<file path="src/rtl/num_entry_pkg.sv">
// num_entry_pkg: shared constants and FSM state type for the number-entry block
//   BTN_*   : bit positions of the five buttons within btn
//   DEC_MAX : largest decimal digit, HEX_MAX : largest hex digit
//   NDIG    : number of editable digits
package num_entry_pkg;
   localparam int BTN_UP    = 0;
   localparam int BTN_DN    = 1;
   localparam int BTN_LEFT  = 2;
   localparam int BTN_RIGHT = 3;
   localparam int BTN_CLR   = 4;
   localparam int NDIG      = 8;
   localparam logic [3:0] DEC_MAX = 4'd9;
   localparam logic [3:0] HEX_MAX = 4'd15;
   typedef enum logic {IDLE, CONV} state_t;
endpackage

</file>
<file path="src/rtl/num_entry_debounce.sv">
// debounce: 2-flop synchronizer followed by a stable-count level filter
//   clk, rst_n : clock and synchronous active-low reset
//   d          : raw asynchronous level
//   q          : debounced level, follows d after DB_N consecutive differing cycles
module debounce #(
   parameter int DB_N = 1_000_000
) (
   input  logic clk,
   input  logic rst_n,
   input  logic d,
   output logic q
);
   localparam int CW = $clog2(DB_N + 1);
   logic s1, s2;
   logic [CW-1:0] cnt;
   always_ff @(posedge clk)
      if (!rst_n) begin
         s1  <= 1'b0;
         s2  <= 1'b0;
         cnt <= '0;
         q   <= 1'b0;
      end else begin
         s1 <= d;
         s2 <= s1;
         // any cycle where the synchronized level agrees with q restarts the count
         if (s2 == q) cnt <= '0;
         else if (cnt == CW'(DB_N - 1)) begin
            cnt <= '0;
            q   <= s2;
         end else cnt <= cnt + 1'b1;
      end
endmodule

</file>
<file path="src/rtl/num_entry.sv">
// num_entry: debounced button digit editor with sequential digits-to-binary converter
//   clk, rst_n : clock and synchronous active-low reset
//   mod        : raw base switch, 1 = hex, 0 = decimal
//   btn        : raw buttons [0] up [1] down [2] left [3] right [4] clear
//   digits     : packed nibbles, digit 7 leftmost
//   cursor     : index of the digit being edited
//   data       : binary value of digits in the current base
//   valid      : data matches digits
//   changed    : one-cycle pulse when data is reloaded
module num_entry
   import num_entry_pkg::*;
#(
   parameter int DB_N = 1_000_000
) (
   input  logic                  clk,
   input  logic                  rst_n,
   input  logic                  mod,
   input  logic [4:0]            btn,
   output logic [4*NDIG-1:0]     digits,
   output logic [2:0]            cursor,
   output logic [31:0]           data,
   output logic                  valid,
   output logic                  changed
);
   logic [4:0] lvl, lvl_d, ev;
   logic mode, mode_d, mode_chg;
   state_t state;
   logic [31:0] acc, acc_nx;
   logic [2:0] idx;
   logic [3:0] cur, dg, dmax;
   logic start;

   for (genvar i = 0; i < 5; i++) begin : g_btn
      debounce #(.DB_N(DB_N)) u_db (.clk(clk), .rst_n(rst_n), .d(btn[i]), .q(lvl[i]));
   end
   debounce #(.DB_N(DB_N)) u_mod (.clk(clk), .rst_n(rst_n), .d(mod), .q(mode));

   // press events and mode change are registered one cycle after the debounced level moves
   always_ff @(posedge clk)
      if (!rst_n) begin
         lvl_d    <= '0;
         ev       <= '0;
         mode_d   <= 1'b0;
         mode_chg <= 1'b0;
      end else begin
         lvl_d    <= lvl;
         ev       <= lvl & ~lvl_d;
         mode_d   <= mode;
         mode_chg <= mode ^ mode_d;
      end

   assign dmax   = mode ? HEX_MAX : DEC_MAX;
   assign cur    = digits[{cursor, 2'b00} +: 4];
   assign dg     = digits[{idx, 2'b00} +: 4];
   // decimal multiply by ten as shift-and-add
   assign acc_nx = mode ? {acc[27:0], dg} : (acc << 3) + (acc << 1) + {28'd0, dg};
   assign start  = mode_chg | ev[BTN_CLR] | ev[BTN_UP] | ev[BTN_DN];

   always_ff @(posedge clk)
      if (!rst_n) begin
         digits  <= '0;
         cursor  <= '0;
         data    <= '0;
         valid   <= 1'b1;
         changed <= 1'b0;
         state   <= IDLE;
         acc     <= '0;
         idx     <= '0;
      end else begin
         changed <= 1'b0;
         // the if-else chain drops lower-priority events arriving in the same cycle
         if (mode_chg) digits <= '0;
         else if (ev[BTN_CLR]) begin
            digits <= '0;
            cursor <= '0;
         end
         else if (ev[BTN_UP]) digits[{cursor, 2'b00} +: 4] <= (cur == dmax) ? 4'd0 : cur + 4'd1;
         else if (ev[BTN_DN]) digits[{cursor, 2'b00} +: 4] <= (cur == 4'd0) ? dmax : cur - 4'd1;
         else if (ev[BTN_LEFT]) cursor <= cursor + 3'd1;
         else if (ev[BTN_RIGHT]) cursor <= cursor - 3'd1;
         // a new digit edit always restarts conversion; data keeps its old value meanwhile
         if (start) begin
            state <= CONV;
            acc   <= '0;
            idx   <= 3'(NDIG - 1);
            valid <= 1'b0;
         end else if (state == CONV) begin
            acc <= acc_nx;
            idx <= idx - 3'd1;
            if (idx == 3'd0) begin
               data    <= acc_nx;
               valid   <= 1'b1;
               changed <= 1'b1;
               state   <= IDLE;
            end
         end
      end
endmodule
</file>
<file path="config.mk">
export PLATFORM = ihp-sg13g2
export DESIGN_NAME = num_entry
export DESIGN_NICKNAME = d
export VERILOG_FILES = /design/src/rtl/num_entry_pkg.sv /design/src/rtl/num_entry_debounce.sv /design/src/rtl/num_entry.sv
export SDC_FILE = /design/constraint.sdc
export NUM_CORES = 1
export LEC_CHECK = 0
export ABC_CLOCK_PERIOD_IN_PS = 6500
export BUFFER_PORTS_ARGS = -buffer_cell sg13g2_buf_1
export CAP_MARGIN = 20
export CORE_MARGIN = 24
export CORE_UTILIZATION = 67
export CTS_CLUSTER_DIAMETER = 80
export CTS_CLUSTER_SIZE = 6
export DETAILED_ROUTE_END_ITERATION = 8
export GPL_ROUTABILITY_DRIVEN = 0
export PLACE_DENSITY = 0.88
export SYNTH_ARGS = -nofsm -noshare
export SYNTH_HDL_FRONTEND = slang
export SYNTH_HIERARCHICAL = 1
export SYNTH_SLANG_ARGS = --single-unit
</file>
<file path="constraint.sdc">
create_clock -name clk -period 6.5 [get_ports clk]
set_input_delay 1.3 -clock clk [delete_from_list [all_inputs] [get_ports clk]]
set_output_delay 1.3 -clock clk [all_outputs]
set_load 0.005 [all_outputs]
</file>
# Word-level counts from Yosys, hierarchy flattened
# Cells that the tools add are included.
# Widths: inputs -> output; s select.
[op_classes]
bitwise_logic = 16
shifts = 5
n_eq_ne = 15
muxes = 22
n_addsub = 14
reduce_logical = 24
[op_table]
columns = ["operator", "count"]
rows = [
  ["$add 20x1->20 const B", 6],
  ["$eq 20x20->1 const B", 6],
  ["$mux 32", 3],
  ["$bwmux 32", 2],
  ["$shiftx 32x6->4", 2],
  ["$shiftx 4x7->32", 2],
  ["$add 32x32->32", 1],
  ["$add 32x4->32", 1],
  ["$shift 4x7->32 const A", 1],
  ["$mux 3", 8],
  ["$reduce_or 3->1", 8],
  ["$reduce_and 2->1", 7],
  ["$not 1->1", 10],
  ["$mux 4", 2],
  ["$mux 1", 7],
  ["$neg 5->7", 1],
  ["$eq 1x1->1", 6],
  ["$reduce_bool 2->1", 3],
  ["$sub 3x1->3 const B", 2],
  ["$and 5x5->5", 1],
  ["$not 5->5", 1],
  ["$add 4x1->4 const B", 1],
  ["$eq 4x4->1", 1],
  ["$logic_not 4->1", 1],
  ["other kinds (10)", 13],
]
[word_totals]
inputBits = 8
word_cells = 132
output_inout_bits = 69
regBits = 254

# Depth between registers and ports, before layout
# Gate-level depths: netlist of run 1.
[logic_depth]
word_depth = 7
mapped_depth = 25

# Cells and area by module
# The synthesis of run 1 kept the hierarchy.
[by_module_without_submodules]
columns = ["module", "cells_each", "instances", "area_each_um2"]
rows = [
  ["num_entry", 1326, 1, 17255.1],
  ["debounce", 109, 6, 2095.6],
]

# Worst setup path after synthesis of run 1
# Ideal clock, no wire load.
[synth_timing]
path_kind = "reg2reg"
startpoint = "register idx[2]"
endpoint = "register acc[29]"
setup_slack_ns = 3.288
synth_period_minus_slack_ns = 3.212
arrival_time_ns = 3.088
path_buffers = 6
stages_incl_launch_ff = 25
required_ns = 6.376
setup_ns = 0.124
cell_sequence = "dfrbpq_1 > buf_16 > buf_16 > mux2_1 > mux4_1 > a21o_1 > buf_4 > a221oi_1 > and4_1 > buf_8 > a21oi_2 > o21ai_1 > nand4_1 > and3_1 > buf_4 > or2_1 > a221oi_1 > a221oi_1 > buf_4 > o21ai_1 > nand3_1 > a221oi_1 > mux2_1 > o21ai_1 > o21ai_1"
[synth_between]
elab_chain_cells = 3
[synth_rtl]
columns = ["item", "line_no", "rtl"]
rows = [
  ["start, declared", "num_entry.sv:29", "logic [2:0] idx;"],
  ["start signal, assigned", "num_entry.sv:85", "idx <= 3'(NDIG - 1);"],
  ["start signal, assigned", "num_entry.sv:89", "idx <= idx - 3'd1;"],
  ["$shiftx 32x6->4", "num_entry.sv:54", "assign dg = digits[{idx, 2'b00} +: 4];"],
  ["$add 32x4->32", "num_entry.sv:56", "assign acc_nx = mode ? {acc[27:0], dg} : (acc << 3) + (acc << 1) + {28'd0, dg};"],
  ["$mux 32", "num_entry.sv:56", ""],
  ["end signal, assigned", "num_entry.sv:88", "acc <= acc_nx;"],
  ["end, declared", "num_entry.sv:28", "logic [31:0] acc, acc_nx;"],
]
# Every way passes these cells.
# A chain may end at the register's enable or synchronous reset.

# Final worst setup path of run 1
# Ends and elaborated chain as after synthesis.

==> metrics.md, run 1 <==
| Metric | Value |
|---|---|
| Status | finished, final reports clean |
| Number of H-tree levels | 3 |
| Clock slew at reported path FFs | roughly 30 ps |
| # DRC | 0 |
| Seq/Total Area, Yosys | about two fifths |
| Inst Count DP | between 2000 and 2500 |
| Final wirelength | ~60000 µm |
| First-pass GRT wire length | 96800 µm |
| Antenna violations before repair | 0 |
| Critical Path AT | around 4100 ps |
| Synth top area share | roughly two fifths |
| Ant. Diodes | 0 |
| Clock Sinks | roughly 250 |
| Critical path launch point | idx[2]$_SDFFE_PN0P_ |
| I/O Buffers | 76 |
| Final instance area | about 34000 µm² |
| Vias in the first global route | about 15000 |
| Final Hold Fails | 0 |
| Max-slew headroom | 72.6% |
| CP max-delay cell | and4_1 |
| Max-fanout violation count | 0 |
| Ratio of cells with drive above 1 in the final layout | about 6.3% |
| Core Area | 43800 µm² |
| Yosys cell types | 41 |
| WP buf/inv | 2 |
| I/O pin count | 77 |
| # rows | 55 |
| Total track usage | 11.9% |
| Hold path start | lvl_d[2]$_SDFF_PN0_ |
| F_max | between 0.2 and 0.3 GHz |
| Die height | between 200 and 300 µm |
| Wire per inst | about 26 µm |
| Worst vdd ir | approximately 1.7 mV |
| CP max stage delay | about 300 ps |
| CTS tree | done |
| Post-Syn Area per Cell | 15.1 µm² |
| Post-CTS resize count | 0 |
| HPWL Detailed | roughly 43000 µm |
| Setup-failing EPs final | 0 |
| Period minus WS final | roughly 3900 ps |
| WP data required | ~6700 ps |
| CP Class | reg2reg |
| Initial DRC Count | 1313 |
| Largest net degree at the start of global routing | 9 |
| DR vias/cell | between 6 and 7 |
| DRT antenna net count | 0 |
| Cells after Synth | just under 2000 |
| Dpl cell area | 31600 µm² |
| Count leader, synth | nor2_1 |
| Total gr overflow | 0 |
| Hold Slack | between 200 and 250 ps |
| Number of tapcells | 0 |
| CTS buffer count | 52 |
| Critical path capture point type | flop |
| Hold buffer count at cts | 0 |
| DR vias | ~15000 |
| Worst Hold Class | reg2reg |
| Ys flop type | dfrbpq_1 |
| Startpoint Class | flop |
| Syn. warnings | 9 |
| Mapped cell area | roughly 30000 µm² |
| Setup_tns | 0 ps |
| Top cell type by total area after synthesis | dfrbpq_1 |
| Worst path most repeated cell | o21ai_1 |
| Full die area | around 67000 µm² |
| Total power density per cell area | approximately 110 nW/µm² |
| Top cells by area, synth | dfrbpq_1 42%, nor2_1 6.6%, o21ai_1 4.8% |
| Top cells by count, synth | 270 x nor2_1, 254 x dfrbpq_1, 189 x nand2_1 |
| Root Driver | buf_8 |
| R2R Path Start | idx[2]$_SDFFE_PN0P_ |
| Max Cap Violations | 0 |
| Worst-margin pin slew | 687 ps |
| Slew Limit Fails | 0 |
| Cell breakdown of the critical path | buf_1 -> mux4_1 -> mux2_1 -> buf_1 -> or2_2 -> a221oi_1 -> and4_1 -> a21oi_2 -> o21ai_1 -> nand4_1 -> and3_1 -> or2_1 -> a221oi_1 -> a221oi_1 -> o21ai_1 -> nand3_1 -> o21ai_1 -> xor2_1 -> o21ai_1 -> o21ai_1 |
| Clock skew | slightly below 9 ps |
| First drt pass iteration count | 5 |
| Skew-Pair Late Insertion Delay | roughly 320 ps |
| FF+latch count, synth | about 250 |
| Finished Layout Cells | approximately 2400 |
| Crit-path max FO | 8 |
| Initial Util | 68.1% |
| NumNets Final | 2361 |
| Crit share post-route | 60.7% |
| Die W | 259 µm |
| Unrepaired setup endpoints after global routing | no |
| Crit-path leading delay family | compound AO/OA/AOI/OAI gates |
| CTS Buffer Depth | 3 |
| Synth-to-Final Area Change | 14.0% |
| Post-CTS setup buffer count | 0 |
| Pleak | slightly above 0.8 µW |
[state kept, by name, summed over array words and instances (netlist names), 3 cells and up]
name / cells
g_btn.u_db/cnt: 100
data: 32
digits: 32
acc: 31
u_mod/cnt: 20
ev: 5
g_btn.u_db/q: 5
g_btn.u_db/s1: 5
g_btn.u_db/s2: 5
lvl_d: 5
cursor: 3
idx: 3
[power by group]
group | switching (µW) | internal, µW | total [µW]
logic | 35.6 | 5.34 | 41.2
clock network | 537 | 1180 | 1720
registers | 2.14 | 2120 | 2120
[cell usage in the layout (no fill, tap or decap), types with 12 or more instances in the layout]
cell,instances
a21o_1,24
a21oi_1,141
a221oi_1,14
a22oi_1,43
and2_1,53
and3_1,12
and4_1,12
buf_1,212
buf_16,48
dfrbpq_1,254
inv_1,67
mux2_1,23
mux4_1,15
nand2_1,189
nand2b_1,24
nand3_1,64
nand4_1,43
nor2_1,270
nor2_2,61
nor2b_1,30
nor3_1,65
nor4_1,14
nor4_2,13
o21ai_1,159
or2_1,20
or4_1,13
tiehi,254
xnor2_1,96
xor2_1,85
[worst paths after layout]
| kind | endpoint | slack, ps | depth (start not counted) |
|---|---|---|---|
| worst max-delay path | acc[29]$_SDFFE_PP0P_ | 2560 | 20 |
| worst min-delay path | ev[2]$_SDFF_PN0_ | 230 | 1 |
| worst max register to register | acc[29]$_SDFFE_PP0P_ | 2560 | 20 |
| worst min register to register | ev[2]$_SDFF_PN0_ | 230 | 1 |
[layer usage]
layer	global-route usage [%]	wire, µm	vias up
Metal5	0	50	-
Metal4	1.42	5490	9
Metal3	16.0	23100	831
Metal1	-	-	7424
Metal2	32.2	32400	6985
[worst reg2reg max path, stage delays in order (launching register included)]
cell and delay, ps:
dfrbpq_1 280, buf_1 260, mux4_1 190, mux2_1 150
buf_1 160, or2_2 170, a221oi_1 140, and4_1 300
a21oi_2 110, o21ai_1 220, nand4_1 190, and3_1 160
or2_1 150, a221oi_1 180, a221oi_1 230, o21ai_1 140
nand3_1 170, o21ai_1 220, xor2_1 160, o21ai_1 120
o21ai_1 110
[stage by stage]
stage / util [%] / total power, µW / setup WS (ps)
global route: 77.6 / 3950 / 2280
finish: 77.6 / 3880 / 2560
CTS: 77.6 / 3880 / 2610
detailed placement: 72.1 / 2180 / 2670
floorplan: - / 2170 / 3290
global placement: 72.1 / 2180 / 2880
[cell type report]
class	count	area, µm²
multi-input cells	1508	15400
flip-flops and latches	254	12400
fillers	1769	9800
clock buffers	58	2410
tie cells	254	1840
repair buffers	212	1540
inverters	71	399
clock inverters	1	5.44
[logic make-up (layout without fill, tap and decap cells)]
family	Yosys count	after routing	share of synthesized area, %
flops	254	254	41.7
mux	39	39	3.38
xor+xnor	181	181	8.81
other cells	7	254	0.170
simple gates	905	905	26.8
buf+inv	211	342	6.59
compound gates	383	383	12.5
No activity file was read; power rests on OpenSTA's default activity.
==> run 2, diff against run 1 <==
--- a/config.mk
+++ b/config.mk
@@ -5,16 +5,17 @@
 export SDC_FILE = /design/constraint.sdc
 export NUM_CORES = 1
 export LEC_CHECK = 0
-export ABC_CLOCK_PERIOD_IN_PS = 6500
+export ABC_AREA = 1
+export ABC_CLOCK_PERIOD_IN_PS = 3300
 export BUFFER_PORTS_ARGS = -buffer_cell sg13g2_buf_1
 export CAP_MARGIN = 20
 export CORE_MARGIN = 24
-export CORE_UTILIZATION = 67
+export CORE_UTILIZATION = 55
 export CTS_CLUSTER_DIAMETER = 80
 export CTS_CLUSTER_SIZE = 6
 export DETAILED_ROUTE_END_ITERATION = 8
 export GPL_ROUTABILITY_DRIVEN = 0
-export PLACE_DENSITY = 0.88
+export PLACE_DENSITY = 0.78
 export SYNTH_ARGS = -nofsm -noshare
 export SYNTH_HDL_FRONTEND = slang
 export SYNTH_HIERARCHICAL = 1
==> constraint.sdc (replaced) <==
create_clock -name clk -period 3.3 [get_ports clk]
set_input_delay 0.66 -clock clk [delete_from_list [all_inputs] [get_ports clk]]
set_output_delay 0.66 -clock clk [all_outputs]
set_load 0.005 [all_outputs]
==> metrics.md, run 2 <==
| Metric | Value |
|---|---|
| Status | finished, final reports clean |
| DR vias/cell | 5.54 (-14%) |
| Critical path capture point type | flop |
| Max layer used | Metal5 |
| Wire length on Metal3 | 17500 µm (-24%) |
| I/O pin count | 77 (unchanged) |
| FF/Latch Area | 12400 µm² (about the same) |
| HPWL Detailed | 33400 µm (-22%) |
| Biggest register | g_btn.u_db/cnt |
| Max FFs per register | 100 (unchanged) |
| CP Class | reg2reg |
| Slew Limit Fails | 0 (unchanged) |
| CP endpoint | acc[29]$_SDFFE_PP0P_ |
| Regs by FF count | g_btn.u_db/cnt: 100 flops, data: 32 flops, digits: 32 flops |
| Ys flop type | dfrbpq_1 |
| Synth top area share | 48.9% (+7.2 points) |
| Setup_tns | 0 ps (unchanged) |
| Seq/Total Area, Yosys | 48.9% (+7.2 points) |
| Vias in the first global route | 11455 (-22%) |
| Top cells by count, synth | 254 x dfrbpq_1, 230 x inv_1, 213 x nor2_1 |
| Largest net degree at the start of global routing | 9 (unchanged) |
| Full die area | 69200 µm² (+3.1%) |
| Multi-input gate area | 10700 µm² (-30%) |
| Crit share post-route | 91.1% (+30 points) |
| Mapped cell area | 25400 µm² (-15%) |
| DR vias | 11661 (-24%) |
| FF+latch count, synth | 254 (unchanged) |
| Root Driver | buf_8 |
| Core Area | 45400 µm² (+3.7%) |
| NumNets Final | 2109 (-11%) |
| Tot Pwr | 7580 µW (+95%) |
| CTS tree | done |
| Wire per inst | 20.6 µm (-20%) |
| Max-fanout violation count | 0 (unchanged) |
| WP data required | 3490 ps (-3190 ps) |
| Routed length on Metal4 | 1680 µm (-69%) |
| Final wirelength | 43400 µm (-29%) |
| Hold buffer count at cts | 0 (unchanged) |
| Reg2reg path depth | 37 (+85%) |
| CP max stage delay | 250 ps (-50 ps) |
| Startpoint Class | flop |
| Ratio of cells with drive above 1 in the final layout | 7.89% (+1.6 points) |
| Initial DRC Count | 679 (-48%) |
| Metal2 wire length | 24200 µm (-25%) |
| Most frequent cells in the layout | 254 x tiehi, 253 x dfrbpq_1, 230 x inv_1 |
| Setup-failing EPs final | 0 (unchanged) |
| Cells after Synth | 1725 (-13%) |
| First drt pass iteration count | 5 (unchanged) |
| Syn. warnings | 9 (unchanged) |
| I/O Buffers | 76 (unchanged) |
| Total gr overflow | 0 (unchanged) |
| Clock skew | 12.2 ps (+3.30 ps) |
| CTS Buffer Depth | 3 (unchanged) |
| Worst vdd ir | 10.9 mV (+530%) |
| Worst R2R Setup Slack | 290 ps (-2260 ps) |
| Layout filler cell count | 2255 (+27%) |
| Critical Path AT | 3190 ps (-940 ps) |
| R2R Path Start | idx[2]$_SDFFE_PN0P_ |
| Worst path most repeated cell | nand2_2 |
| Synth-to-Final Area Change | 17.0% |
| Worst reg2reg endpoint | acc[29]$_SDFFE_PP0P_ |
| Skew-Pair Late Insertion Delay | 320 ps (about the same) |
| Period minus WS final | 3010 ps (-935 ps) |
| Final Hold Fails | 0 (unchanged) |
| Max-slew headroom | 78.7% (+6.1 points) |
| Die W | 263 µm (+1.5%) |
| Most common cell after layout, fill and taps aside | tiehi |
| Worst Hold Class | reg2reg |
| Count leader, synth | dfrbpq_1 |
| Ant. Diodes | 0 (unchanged) |
| Post-Syn Area per Cell | 14.7 µm² (-2.2%) |
| Unrepaired setup endpoints after global routing | no |
| Top cell type by total area after synthesis | dfrbpq_1 |
| Pleak | 1.13 µW (+39%) |
| Number of tapcells | 0 (unchanged) |
| Critical path launch point | idx[2]$_SDFFE_PN0P_ |
| Worst-margin pin slew | 534 ps (-153 ps) |
| DRT antenna net count | 0 (unchanged) |
| Clock Sinks | 254 (unchanged) |
| Crit-path max FO | 7 (-1) |
| # rows | 56 (+1.8%) |
| CP max-delay cell | dfrbpq_1 |
| Top cells by area, synth | dfrbpq_1 49%, nor2_1 6.1%, nand2_1 6.0% |
| CTS buffer count | 52 (unchanged) |
| Max Cap Violations | 0 (unchanged) |
| Antenna violations before repair | 0 (unchanged) |
| Clock slew at reported path FFs | 20 ps (about the same) |
| Total track usage | 8.25% (-3.7 points) |
| Yosys cell types | 35 (-15%) |
| # DRC | 0 (unchanged) |
| F_max | 0.332 GHz (+31%) |
| First-pass GRT wire length | 70700 µm (-27%) |
| Number of H-tree levels | 3 (unchanged) |
| Initial Util | 56.0% (-12 points) |
| Die height | 263 µm (+1.5%) |
| Total power density per cell area | 255 nW/µm² (+120%) |
-- run 2: cells by family after synthesis --
kind of cell / share of synthesized area, %
buffers and inverters: 8.83
other: 0.200
XOR/XNOR: 4.40
flip-flops: 48.9
AND/OR/NAND/NOR: 26.0
AO/OA/AOI/OAI: 11.6
-- run 2: layer usage --
metal | GRT usage (%) | up-vias
Metal5 | 0 | -
Metal4 | 0.138 | 2
Metal3 | 11.8 | 277
Metal2 | 22.2 | 5115
Metal1 | - | 6267
-- run 2: report_power, final --
group	internal (µW)	total, µW	switching [µW]
registers	4180	4180	3.09
clock network	2300	3310	1010
logic	11.2	79.4	68.1
total	6490	7580	1080
-- run 2: layout make-up --
type / count / share of cell area [%]
Multi-Input combinational cell: 1159 / 35.9
Tie cell: 254 / 6.20
Timing Repair Buffer: 142 / 3.48
Clock inverter: 1 / 0.0366
Sequential cell: 254 / 41.8
Inverter: 238 / 4.47
Clock buffer: 57 / 8.03
-- run 2: worst min-delay path by stage --
stage	startpoint	endpoint	cells past startpoint
after floorplan	lvl_d[4]$_SDFF_PN0_	ev[4]$_SDFF_PN0_	1
after global placement	lvl_d[3]$_SDFF_PN0_	ev[3]$_SDFF_PN0_	1
after detailed placement	lvl_d[1]$_SDFF_PN0_	ev[1]$_SDFF_PN0_	1
after CTS	lvl_d[1]$_SDFF_PN0_	ev[1]$_SDFF_PN0_	1
after global routing	lvl_d[1]$_SDFF_PN0_	ev[1]$_SDFF_PN0_	1
final	lvl_d[1]$_SDFF_PN0_	ev[1]$_SDFF_PN0_	1
-- run 2: metrics by stage --
| step | setup WS, ps | cells | cell area, µm² | hold slack (ps) | utilization, % |
|---|---|---|---|---|---|
| global placement | 401 | 2044 | 27300 | 222 | 60.1 |
| finish | 292 | 2105 | 29700 | 229 | 65.5 |
| detailed placement | 298 | 2044 | 27300 | 224 | 60.1 |
| floorplan | 742 | 1972 | 27200 | 219 | - |
| CTS | 261 | 2102 | 29700 | 231 | 65.4 |
| global route | 7.09 | 2105 | 29700 | 241 | 65.5 |
-- run 2: critical path, delay by kind of cell (launching register included) --
family | cells | cell delay, ps
simple gates | 33 | 2210
flops | 1 | 250
compound gates | 2 | 240
buf+inv | 2 | 190
-- run 2: timing repair --
action	4_1_cts	5_1_grt
setup endpoints to repair	0	7
setup buffers	0	3
gates resized for setup	0	3
==> run 3, diff against run 2 <==
--- a/config.mk
+++ b/config.mk
@@ -15,6 +15,7 @@
 export CTS_CLUSTER_SIZE = 6
 export DETAILED_ROUTE_END_ITERATION = 8
 export GPL_ROUTABILITY_DRIVEN = 0
+export GPL_TIMING_DRIVEN = 0
 export PLACE_DENSITY = 0.78
 export SYNTH_ARGS = -nofsm -noshare
 export SYNTH_HDL_FRONTEND = slang
==> metrics.md, run 3 (same netlist as run 2, synthesis figures left out) <==
| Metric | Value |
|---|---|
| Initial Util | 56.0% (unchanged) |
| Hold Slack | 215 ps (-14.0 ps) |
| Final instance area | 30600 µm² (+2.9%) |
| Comb pwr share | 1.2% (+0.2 points) |
| Clock Sinks | 254 (unchanged) |
| # DRC | 0 (unchanged) |
| CTS Buffer Depth | 3 (unchanged) |
| Number of tapcells | 0 (unchanged) |
| Crit share post-route | 95.2% (+4.0 points) |
| Worst Hold Class | reg2reg |
| Full die area | 69200 µm² (unchanged) |
| R2R Path Start | idx[2]$_SDFFE_PN0P_ |
| Worst reg2reg endpoint | data[28]$_SDFFE_PN0P_ |
| Ant. Diodes | 0 (unchanged) |
| Startpoint Class | flop |
| Critical Path AT | 3340 ps (+150 ps) |
| Hold Path Stages | 1 (unchanged) |
| CP max stage delay | 240 ps (about the same) |
| Worst R2R Setup Slack | 160 ps (-130 ps) |
| First-pass GRT wire length | 71900 µm (+1.7%) |
| Vias in the first global route | 11652 (+1.7%) |
| DR vias/cell | 5.50 (-0.80%) |
| Ratio of cells with drive above 1 in the final layout | 9.41% (+1.5 points) |
| Max FFs per register | 100 (unchanged) |
| Final Hold Fails | 0 (unchanged) |
| I/O pin count | 77 (unchanged) |
| Clock slew at reported path FFs | 20 ps (about the same) |
| Total power density per cell area | 248 nW/µm² (-2.8%) |
| Clock network power share | 43.6% (about the same) |
| Finished Layout Cells | 2157 (+2.5%) |
| Tot Pwr | 7580 µW (about the same) |
| Most common cell after layout, fill and taps aside | tiehi |
| Antenna violations before repair | 0 (unchanged) |
| CTS tree | done |
| Initial DRC Count | 693 (+2.1%) |
| Wire per inst | 20.8 µm (+1.1%) |
| DR vias | 11854 (+1.7%) |
| Worst-margin pin slew | 633 ps (+99.1 ps) |
| Synth-to-Final Area Change | 20.4% |
| Net Sw Frac | 14.2% (-0.078 points) |
| Status | finished, final reports clean |
| Most frequent cells in the layout | 254 x tiehi, 253 x dfrbpq_1, 232 x inv_1 |
| Core Area | 45400 µm² (unchanged) |
| Clock skew | 18.7 ps (+6.51 ps) |
| Worst hold path endpoint | ev[4]$_SDFF_PN0_ |
| Setup-failing EPs final | 0 (unchanged) |
| # rows | 56 (unchanged) |
| First drt pass iteration count | 5 (unchanged) |
| CTS buffer count | 52 (unchanged) |
| Critical path capture point type | flop |
| Die W | 263 µm (unchanged) |
| Max-slew headroom | 74.8% (-4.0 points) |
| Biggest register | g_btn.u_db/cnt |
| Regs by FF count | g_btn.u_db/cnt: 100 flops, data: 32 flops, digits: 32 flops |
| Final wirelength | 44900 µm (+3.6%) |
| Total gr overflow | 0 (unchanged) |
| Skew-Pair Late Insertion Delay | 330 ps (about the same) |
| Inst Count DP | 2090 (+2.3%) |
| Sequential share of power | 55.2% (about the same) |
| Internal | 6500 µW (+0.11%) |
| Worst path most repeated cell | nand2_2 |
| WP data required | 3500 ps (about the same) |
| DRT antenna net count | 0 (unchanged) |
| Hold path start | lvl_d[4]$_SDFF_PN0_ |
| Period minus WS final | 3140 ps (+133 ps) |
| HPWL Detailed | 34800 µm (+4.0%) |
| Fin util | 67.4% (+1.9 points) |
| Root Driver | buf_8 |
| Die height | 263 µm (unchanged) |
| Sw Pwr | 1080 µW (-0.53%) |
| Max Cap Violations | 0 (unchanged) |
| Number of H-tree levels | 3 (unchanged) |
| I/O Buffers | 76 (unchanged) |
| Dpl cell area | 28100 µm² (+2.8%) |
| Pleak | 1.10 µW (-3.4%) |
| CP Class | reg2reg |
| Worst vdd ir | 16.4 mV (+50%) |
| Largest net degree at the start of global routing | 9 (unchanged) |
| Max-fanout violation count | 0 (unchanged) |
| Crit-path max FO | 8 (+1) |
| NumNets Final | 2159 (+2.4%) |
| Reg2reg path depth | 33 (-11%) |
| Slew Limit Fails | 0 (unchanged) |
| CP max-delay cell | o21ai_1 |
| Total track usage | 8.46% (+0.22 points) |
| F_max | 0.318 GHz (-4.2%) |
-- run 3: cell types whose count changed in the layout (fill, tap and decap cells not counted), moves of 3 or more --
cell	delta
buf_16	+3
nand2_2	+7
buf_4	+6
buf_1	+25
buf_8	+18
nand2_1	-7
-- run 3: worst max-delay path, delay by kind of cell, from the launching register on --
kind | cells | cell delay, ps
buffers and inverters | 4 | 390
AND/OR/NAND/NOR | 22 | 1590
flip-flops | 1 | 210
AO/OA/AOI/OAI | 7 | 860
-- run 3: routing by layer --
layer	global-route usage, %	wire (µm)	vias to the layer above
Metal1	-	-	6369
Metal4	0.157	1930	8
Metal2	22.3	24700	5159
Metal3	12.5	18200	318
Metal5	0	52	-
-- run 3: final cells by class --
cell class,instances,area (µm²)
Buffer,67,916
Timing Repair Buffer,125,929
Fill cell,2235,14800
Inverter,238,1330
Sequential cell,254,12400
Tie cell,254,1840
Clock buffer,57,2390
Multi-Input combinational cell,1159,10700
Clock inverter,3,18.1
-- run 3: through the flow --
step | worst slack (ps) | TNS, ps
after global routing | -36.3 | -120
after floorplan | 742 | 0
after global placement | 381 | 0
after CTS | 68.5 | 0
after detailed placement | -89.4 | -856
final | 159 | 0
-- run 3: worst max-delay path by stage --
stage                        startpoint                    end  slack, ps  depth (start not counted)
global route        idx[2]$_SDFFE_PN0P_   acc[28]$_SDFFE_PP0P_        -40                         33
finish              idx[2]$_SDFFE_PN0P_  data[28]$_SDFFE_PN0P_        160                         33
floorplan           idx[2]$_SDFFE_PN0P_  data[31]$_SDFFE_PN0P_        740                         36
global placement    idx[2]$_SDFFE_PN0P_  data[31]$_SDFFE_PN0P_        380                         36
detailed placement                rst_n    acc[8]$_SDFFE_PP0P_        -90                         17
CTS                 idx[2]$_SDFFE_PN0P_  data[31]$_SDFFE_PN0P_         70                         38
-- run 3: timing repair --
action	in CTS	in global routing
gates cloned	0	0
pin swaps	0	6
resized for setup	1	18
hold buffers	0	0
endpoints found under the setup margin	1	19
endpoints found under the hold margin	0	0
setup buffers	0	7
-- run 3: power groups by stage --
stage	registers, µW	logic (µW)	clock network (µW)
floorplan	4210	60.2	0
global placement	4210	77.1	0
detailed placement	4220	84.3	0
CTS	4180	84.6	3340
global route	4180	104	3460
finish	4180	89.8	3300
